## src/rtl/debounce_sync.sv

```systemverilog
// Synchroniser plus saturating stability filter for a raw asynchronous level.
// Optional rise/fall strobes are built only when DEBOUNCE_EDGE_EN is defined.
module debounce_sync #(
   parameter int unsigned STABLE_CYCLES = 4,
   parameter int unsigned SYNC_STAGES   = 2,
   parameter bit          RESET_VAL     = 1'b0
) (
   input  logic clk,
   input  logic rst_n,
   input  logic d,
   output logic q,
   output logic busy,
   output logic rise,
   output logic fall
);

   localparam int unsigned CNT_W = $clog2(STABLE_CYCLES + 1);

   localparam logic [0:0] STABLE = 1'b0;
   localparam logic [0:0] CHECK  = 1'b1;

   localparam logic [CNT_W-1:0] CNT_ZERO = CNT_W'(0);
   localparam logic [CNT_W-1:0] CNT_ONE  = CNT_W'(1);
   localparam logic [CNT_W-1:0] CNT_LAST = CNT_W'(STABLE_CYCLES - 1);
   localparam logic [CNT_W-1:0] CNT_MAX  = CNT_W'(STABLE_CYCLES);

   logic [SYNC_STAGES-1:0] sync;
   logic                   s_out;

   logic [0:0]       state;
   logic [0:0]       state_nxt;
   logic [CNT_W-1:0] cnt;
   logic [CNT_W-1:0] cnt_nxt;
   logic             q_nxt;
   logic             busy_nxt;

   // Synchroniser chain; only the last stage is allowed into the filter.
   always_ff @(posedge clk or negedge rst_n) begin
      if (!rst_n) begin
         sync <= {SYNC_STAGES{RESET_VAL}};
      end else begin
         sync <= {sync[SYNC_STAGES-2:0], d};
      end
   end

   assign s_out = sync[SYNC_STAGES-1];

   // State, counter and registered outputs.
   always_ff @(posedge clk or negedge rst_n) begin
      if (!rst_n) begin
         state <= STABLE;
         cnt   <= CNT_ZERO;
         q     <= RESET_VAL;
         busy  <= 1'b0;
      end else begin
         state <= state_nxt;
         cnt   <= cnt_nxt;
         q     <= q_nxt;
         busy  <= busy_nxt;
      end
   end

   // Qualification: any return of s_out to q throws away the accumulated count.
   always_comb begin
      state_nxt = state;
      cnt_nxt   = cnt;
      q_nxt     = q;
      case (state)
         STABLE: begin
            cnt_nxt = CNT_ZERO;
            if (s_out != q) begin
               if (STABLE_CYCLES == 1) begin
                  q_nxt = s_out;
               end else begin
                  state_nxt = CHECK;
                  cnt_nxt   = CNT_ONE;
               end
            end
         end
         CHECK: begin
            if (s_out == q) begin
               state_nxt = STABLE;
               cnt_nxt   = CNT_ZERO;
            end else if (cnt == CNT_LAST) begin
               q_nxt     = s_out;
               state_nxt = STABLE;
               cnt_nxt   = CNT_ZERO;
            end else begin
               cnt_nxt = cnt + CNT_ONE;
            end
         end
         default: begin
            state_nxt = STABLE;
            cnt_nxt   = CNT_ZERO;
         end
      endcase
      busy_nxt = (state_nxt == CHECK);
   end

`ifdef DEBOUNCE_EDGE_EN
   logic rise_r;
   logic fall_r;

   // Strobes share the edge that updates q, so they line up with the new level.
   always_ff @(posedge clk or negedge rst_n) begin
      if (!rst_n) begin
         rise_r <= 1'b0;
         fall_r <= 1'b0;
      end else begin
         rise_r <= q_nxt & ~q;
         fall_r <= ~q_nxt & q;
      end
   end

   assign rise = rise_r;
   assign fall = fall_r;
`else
   assign rise = 1'b0;
   assign fall = 1'b0;
`endif

   // Structural invariants of the filter.
   a_cnt_bound : assert property (@(posedge clk) disable iff (!rst_n) cnt <= CNT_MAX);
   a_busy_state: assert property (@(posedge clk) disable iff (!rst_n) busy == (state == CHECK));
   a_one_strobe: assert property (@(posedge clk) disable iff (!rst_n) !(rise && fall));

endmodule

```

## config.mk

```make
export PLATFORM = ihp-sg13g2
export DESIGN_NAME = debounce_sync
export DESIGN_NICKNAME = d
export VERILOG_FILES = /design/src/rtl/debounce_sync.sv
export SDC_FILE = /design/constraint.sdc
export NUM_CORES = 1
export LEC_CHECK = 0
export ABC_AREA = 0
export BUFFER_PORTS_ARGS = -buffer_cell sg13g2_buf_2
export CORE_AREA = 20 20 83 86
export DETAILED_ROUTE_END_ITERATION = 8
export DIE_AREA = 0 0 103 106
export GPL_ROUTABILITY_DRIVEN = 0
export SYNTH_ARGS = -nofsm -noshare
export SYNTH_HDL_FRONTEND = slang
export SYNTH_SLANG_ARGS = --single-unit
```

## constraint.sdc

```tcl
create_clock -name clk -period 0.8 [get_ports clk]
set_input_delay 0.08 -clock clk [delete_from_list [all_inputs] [get_ports clk]]
set_output_delay 0.08 -clock clk [all_outputs]
set_load 0.05 [all_outputs]
```

# After elaboration in Yosys (flattened, before gate mapping)
# Index checks and enable logic that the tools add are counted.
# W data, S select, Z words.
[word_totals]
register_bits = 7
wordCells = 19
out_inout_bits = 4
[op_classes]
n_addsub = 1
eq_ne = 3
reduce_logical = 1
n_bitwise = 2
mux = 8
[ops]
columns = ["operator", "n"]
rows = [
  ["$mux W3", 2],
  ["$pmux W3 S2", 1],
  ["$mux W1", 4],
  ["$add A3 B1 Y3 const B", 1],
  ["$eq A3 B2 Y1 const B", 1],
  ["$reduce_and A3 Y1", 1],
  ["$not A1 Y1", 2],
  ["$pmux W1 S2", 1],
  ["$eq A1 B1 Y1", 1],
  ["$ne A1 B1 Y1", 1],
]

# Longest topological paths before layout
# Gate-level depths: netlist of run 1.
[depth]
word_depth = 4
mapped_depth = 3
mapped_depth_nobuf = 3

# Least setup slack after synthesis of run 1
# OpenSTA, ideal clock, no wires.
[synth_path]
path_type = "register to register"
startpoint = "register state"
endpoint = "register q"
n_path_buf = 0
t_arrival_ns = 0.674
required_ns = 0.676
slack_ns = 0.002
stages_incl_launch_ff = 4
path_cell_list = "dfrbpq_1 > inv_2 > nor3_2 > mux2_1"
[synth_between]
elab_chain_cells = 1
[synth_lines]
columns = ["item", "line", "text"]
rows = [
  ["start, declared", "30", "logic [0:0] state;"],
  ["start signal, assigned", "56", "state <= state_nxt;"],
  ["$reduce_and A3 Y1 (no source line)", "n/a", ""],
  ["end signal, assigned", "58", "q <= q_nxt;"],
  ["end, declared", "11", "output logic q,"],
]
# No other way between the ends.
# A chain may end at the register's enable or synchronous reset.

# Worst setup path in the final report of run 1
[layout_path]
startpoint = "register cnt[0]"
endpoint = "register q"
[layout_between]
elab_chain_cells = 2
[layout_lines]
columns = ["item", "line", "text"]
rows = [
  ["start, declared", "32", "logic [CNT_W-1:0] cnt;"],
  ["start signal, assigned", "57", "cnt <= cnt_nxt;"],
  ["$eq A3 B2 Y1", "84", "end else if (cnt == CNT_LAST) begin"],
  ["$reduce_and A3 Y1 (no source line)", "n/a", ""],
]
# No other way between the ends.

==> results of run 1 <==
## cell type report
type / instances / area (sq um)
Multi-Input combinational cell: 10 / 116
Clock inverter: 1 / 5.44
Sequential cell: 7 / 343
Inverter: 1 / 7.26
Clock buffer: 3 / 27.2
Timing Repair Buffer: 5 / 52.6
Tie cell: 2 / 14.5
Fill cell: 274 / 3210
## flip-flops by register name, indices dropped and copies added, names as in the netlist
name	cells
cnt	3
q	1
state	1
sync	2
## metal layers
| layer | track usage, % | wire [um] | part of all wire, % | vias up |
|---|---|---|---|---|
| Metal4 | 0 | 7 | 1.0 | 0 |
| Metal5 | 0 | 0 | 0 | - |
| Metal2 | 2.16 | 383 | 55 | 61 |
| Metal3 | 1.91 | 303 | 44 | 2 |
| Metal1 | - | - | - | 84 |
## worst max-delay path, delay by kind of cell, from the launching register on
kind	cells	cell delay, ns
DFF	1	0.21
muxes	1	0.17
and+or+nand+nor	2	0.16
## where the power goes
part           total, mW  internal [mW]  switching, mW
combinational      0.244         0.0834          0.161
clock              0.157         0.0777         0.0793
sequential         0.652          0.603         0.0487
## cell usage in the layout, fill, tap and decap left out, drive strengths merged
master       Yosys  routed
nor2             1       1
dfrbpq           7       7
tielo            1       2
buf              2       7
nand2            2       2
a21oi            1       1
inv              1       2
xnor2            2       2
nor3             3       3
mux2             1       1
dlygate4sd3      0       1
## logic make-up after synthesis
family / Yosys count
multiplexers: 1
flip-flops: 7
buffers and inverters: 3
AND/OR/NAND/NOR: 6
AO/OA/AOI/OAI: 1
other: 1
XOR/XNOR: 2
## worst paths after layout
path / endpoint / cells past startpoint / start
worst min register to register: sync[1]$_DFF_PN0_ / 0 / sync[0]$_DFF_PN0_
worst max-delay path: q$_DFFE_PN0P_ / 3 / cnt[0]$_DFF_PN0_
worst min-delay path: cnt[2]$_DFF_PN0_ / 1 / rst_n
worst max register to register: q$_DFFE_PN0P_ / 3 / cnt[0]$_DFF_PN0_
min in group clk: sync[1]$_DFF_PN0_ / 0 / sync[0]$_DFF_PN0_
max in group asynchronous: cnt[1]$_DFF_PN0_ / 1 / rst_n
==> flow_metrics.env, run 1 <==
export IMPL_worstPathCellList="nand2_2 -> nor3_2 -> mux2_1"
export IMPL_required_ns=0.84
export IMPL_finalClockSkew_ns=0.00186
export IMPL_die_width_um=103
export IMPL_clockBufferDepth=2
export IMPL_cts_root_buffer="buf_2"
export IMPL_io_pins=7
export IMPL_cp_start_kind="flip-flop"
export IMPL_drt_iter0_markers=20
export IMPL_cts_made_buffers=3
export IMPL_synth_top_area_cell="dfrbpq_1"
export IMPL_synth_comb_area_leader="simple AND/OR/NAND/NOR gates"
export IMPL_taps=0
export IMPL_grt_max_degree=8
export IMPL_design_area_sq_um=566
export IMPL_fin_crit_ns=0.662
export IMPL_diodes=0
export IMPL_max_slew_margin_pct=93.0
export IMPL_synth_commonest_cells="7 x dfrbpq_1, 2 x buf_1, 2 x nor3_1, 2 x xnor2_1"
export IMPL_finalWirelength_um=694
export IMPL_post_route_util_pct=15.0
export IMPL_tritoncts="done"
export IMPL_arrival_ns=0.70
export IMPL_fin_cells=29
export IMPL_ctsHoldBuffers=0
export IMPL_die_h_um=106
export IMPL_tns_ns=0
export IMPL_cts_setup_buffers=0
export IMPL_yosysWarnings=1
export IMPL_insertion_delay_ns=0.15
export IMPL_fin_crit_sh_pct=82.7
export IMPL_path_clk_slew_ns=0.05
export IMPL_grt_pass1_wl_mm=1.01
export IMPL_dpl_worst_slack_ns=0.142
export IMPL_start_util_pct=12.9
export IMPL_synth_area_sq_um=488
export IMPL_syn2layout_area_growth_pct=16.0
export IMPL_synthDominantCellAreaShare_pct=70.3
export IMPL_hold_slack_ns=0.169
export IMPL_drc=0
export IMPL_cp_slowest_cell="dfrbpq_1"
export IMPL_cap_viol_max_count=0
export IMPL_setup_violations=0
export IMPL_antenna_found_initial=0
export IMPL_synthMuxAreaShare_pct=3.72
export IMPL_postSynthCellCount=21
export IMPL_cts_htree_levels=1
export IMPL_p_leak_nw=203
export IMPL_nNetsFinal=33
export IMPL_end_kind="flip-flop"
export IMPL_wl_per_cell_um=23.9
export IMPL_ir_worst_vdd_mv=3.57
export IMPL_die_area_sq_mm=0.0109
export IMPL_grt_use_total_pct=1.01
export IMPL_power_density_mw_per_mm2=1860
export IMPL_core_sq_mm=0.00377
export IMPL_synth_compound_area_share_pct=1.86
export IMPL_dp_cells=24
export IMPL_crit_path_max_fanout=3
export IMPL_ys_seq_elements=7
export IMPL_cts_repair_resized=0
export IMPL_cpPeakStageDelay_ns=0.21
export IMPL_rows=16
export IMPL_finalPower_mw=1.05
export IMPL_cts_sinks=7
export IMPL_drtPass1Iterations=4
export IMPL_synth_flop_cell="dfrbpq_1"
export IMPL_synth_area_leaders="dfrbpq_1 70%, xnor2_1 5.9%, mux2_1 3.7%"
export IMPL_port_buffers=4
export IMPL_drv_fanout=0
export IMPL_setup_slack_ns=0.138
export IMPL_vias=147
export IMPL_fmax_mhz=1510
export IMPL_synth_simple_gate_area_share_pct=12.3
export IMPL_tightest_slew_ns=0.175
export IMPL_synth_most_common_cell="dfrbpq_1"
export IMPL_viasPerCell=5.07
export IMPL_drive_gt1_share_pct=34.5
export IMPL_rsz0062_at_grt="false"
export IMPL_final_max_slew_viol_count=0
export IMPL_ant_nets=0
export IMPL_grt_ovfl_total=0
export IMPL_min_path_type="input pin to async pin"
export IMPL_hold_viol=0
export IMPL_synth_xor_area_share_pct=5.95
export IMPL_hpwl_um=542
export IMPL_worstSetupPathType="flip-flop to flip-flop"
export IMPL_dpl_cell_area_sq_um=517
export IMPL_yosysSeqAreaShare_pct=70.3
export IMPL_status="complete, no violations"
export IMPL_grt_pass1_vias=154
export IMPL_syn_avg_cell_area_sq_um=23.2
export IMPL_synthDistinctLibCells=12
export IMPL_rrSetupSlack_ns=0.14
Power figures use the tool's default switching activity.
==> inputs of run 2 (changes only) <==
--- a/config.mk
+++ b/config.mk
@@ -5,7 +5,7 @@
 export SDC_FILE = /design/constraint.sdc
 export NUM_CORES = 1
 export LEC_CHECK = 0
-export ABC_AREA = 0
+export ABC_AREA = 1
 export BUFFER_PORTS_ARGS = -buffer_cell sg13g2_buf_2
 export CORE_AREA = 20 20 83 86
 export DETAILED_ROUTE_END_ITERATION = 8
==> flow_metrics.env, run 2 <==
export IMPL_core_sq_mm=0.00377
export IMPL_nNetsFinal=42
export IMPL_cts_htree_levels=1
export IMPL_insertion_delay_ns=0.15
export IMPL_cts_repair_resized=0
export IMPL_diodes=0
export IMPL_hpwl_um=571
export IMPL_yosysSeqAreaShare_pct=64.1
export IMPL_finalPower_mw=1.08
export IMPL_setup_violations=0
export IMPL_dpl_cell_area_sq_um=564
export IMPL_die_area_sq_mm=0.0109
export IMPL_fmax_mhz=1610
export IMPL_crit_path_max_fanout=5
export IMPL_hold_slack_ns=0.169
export IMPL_finalWirelength_um=743
export IMPL_drt_metal2_wl_um=373
export IMPL_postSynthCellCount=30
export IMPL_end_kind="output pin"
export IMPL_cp_start_kind="flip-flop"
export IMPL_cts_root_buffer="buf_2"
export IMPL_wl_metal3_um=369
export IMPL_vias=184
export IMPL_worstPathCellList="buf_2"
export IMPL_top_register="cnt"
export IMPL_die_h_um=106
export IMPL_layout_common_cells="7 x nand2_1, 7 x buf_2, 7 x dfrbpq_1, 4 x nor2_1, 4 x inv_1"
export IMPL_cp_depth=1
export IMPL_cts_made_buffers=3
export IMPL_hold_viol=0
export IMPL_syn2layout_area_growth_pct=14.6
export IMPL_taps=0
export IMPL_antenna_found_initial=0
export IMPL_wl_metal4_um=0
export IMPL_r2r_cells=3
export IMPL_timing_rr_start="q$_DFFE_PN0P_"
export IMPL_wl_per_cell_um=19.6
export IMPL_tightest_slew_ns=0.116
export IMPL_largest_register_ffs=3
export IMPL_synth_flop_cell="dfrbpq_1"
export IMPL_fin_crit_sh_pct=77.8
export IMPL_worstReg2RegEnd="cnt[1]$_DFF_PN0_"
export IMPL_layout_top_registers="cnt: 3 flops, sync: 2 flops"
export IMPL_post_route_util_pct=16.3
export IMPL_crit_buf_inv=1
export IMPL_final_max_slew_viol_count=0
export IMPL_drtPass1Iterations=2
export IMPL_fin_crit_ns=0.623
export IMPL_start_util_pct=14.2
export IMPL_rrSetupSlack_ns=0.19
export IMPL_p_leak_nw=197
export IMPL_required_ns=0.72
export IMPL_rows=16
export IMPL_yosysWarnings=1
export IMPL_cp_top_family="flip-flops"
export IMPL_tritoncts="done"
export IMPL_synthDistinctLibCells=11
export IMPL_cp_slowest_cell="dfrbpq_1"
export IMPL_finalClockSkew_ns=0.00170
export IMPL_port_buffers=4
export IMPL_design_area_sq_um=613
export IMPL_drt_iter0_markers=9
export IMPL_worstSetupPathType="flip-flop to output pin"
export IMPL_cap_viol_max_count=0
export IMPL_synth_area_sq_um=535
export IMPL_synth_top_area_cell="dfrbpq_1"
export IMPL_io_pins=7
export IMPL_cts_sinks=7
export IMPL_die_width_um=103
export IMPL_max_slew_margin_pct=95.4
export IMPL_drive_gt1_share_pct=23.7
export IMPL_grt_max_degree=8
export IMPL_drc=0
export IMPL_viasPerCell=4.84
export IMPL_synthDominantCellAreaShare_pct=64.1
export IMPL_min_path_type="input pin to async pin"
export IMPL_grt_ovfl_total=0
export IMPL_synth_area_leaders="dfrbpq_1 64%, nand2_1 9.5%, nor2_1 5.4%"
export IMPL_ir_worst_vdd_mv=4.54
export IMPL_grt_use_total_pct=1.17
export IMPL_tns_ns=0
export IMPL_cpPeakStageDelay_ns=0.23
export IMPL_grt_pass1_vias=192
export IMPL_grt_pass1_wl_mm=1.18
export IMPL_ys_seq_elements=7
export IMPL_ant_nets=0
export IMPL_rsz0062_at_grt="false"
export IMPL_arrival_ns=0.54
export IMPL_syn_avg_cell_area_sq_um=17.8
export IMPL_path_clk_slew_ns=0.05
export IMPL_status="complete, no violations"
export IMPL_power_density_mw_per_mm2=1760
export IMPL_clockBufferDepth=2
export IMPL_synth_commonest_cells="7 x dfrbpq_1, 7 x nand2_1, 4 x nor2_1"
export IMPL_drv_fanout=0
[run 2: cell types whose count changed after synthesis]
cell and change:
nor2_2 +1, inv_2 -1, mux2_1 -1, nand2_1 +6, nor3_1 -2, nor2_1 +3
inv_1 +3, nor3_2 -1, xor2_1 +1
[run 2: stage by stage]
| step | setup WS (ns) | instances |
|---|---|---|
| 5_1_grt | 0.127 | 38 |
| 6_report | 0.177 | 38 |
| 2_1_floorplan | 0.0591 | 31 |
| 4_1_cts | 0.156 | 37 |
| 3_3_place_gp | 0.214 | 33 |
| 3_5_place_dp | 0.209 | 33 |
[run 2: how the worst max path moves through the flow]
stage	start	endpoint	slack, ns
6_report	state$_DFF_PN0_	busy	0.18
2_1_floorplan	q$_DFFE_PN0P_	cnt[1]$_DFF_PN0_	0.06
5_1_grt	state$_DFF_PN0_	busy	0.13
3_5_place_dp	q$_DFFE_PN0P_	cnt[1]$_DFF_PN0_	0.21
4_1_cts	state$_DFF_PN0_	busy	0.16
3_3_place_gp	q$_DFFE_PN0P_	cnt[1]$_DFF_PN0_	0.21
[run 2: cell families after synthesis]
logic type	share of synthesized area, %
flip-flops	64.1
AND/OR/NAND/NOR	19.0
other	1.36
AO/OA/AOI/OAI	1.69
buffers and inverters	5.76
XOR/XNOR	8.14
[run 2: metal layers]
| layer | vias up | part of all wire [%] | track usage, % |
|---|---|---|---|
| Metal4 | 0 | 0 | 0 |
| Metal2 | 79 | 50 | 2.16 |
| Metal3 | 0 | 50 | 2.44 |
| Metal5 | - | 0 | 0 |
| Metal1 | 105 | - | - |
[run 2: area by class of cell]
class	instances	area, sq um
Inverter	3	16.3
Timing Repair Buffer	5	52.6
Sequential cell	7	343
Tie cell	2	14.5
Fill cell	283	3160
Clock buffer	3	27.2
Clock inverter	1	5.44
Multi-Input combinational cell	17	154
[run 2: power breakdown]
group | internal (mW) | switching [mW] | total [mW]
clock | 0.0777 | 0.0774 | 0.155
sequential | 0.603 | 0.0584 | 0.662
combinational | 0.0929 | 0.168 | 0.261
[run 2: what timing repair did]
action | CTS | global route
endpoints found under the hold margin | 0 | 1
setup buffers | 0 | 0
hold buffers | 0 | 1
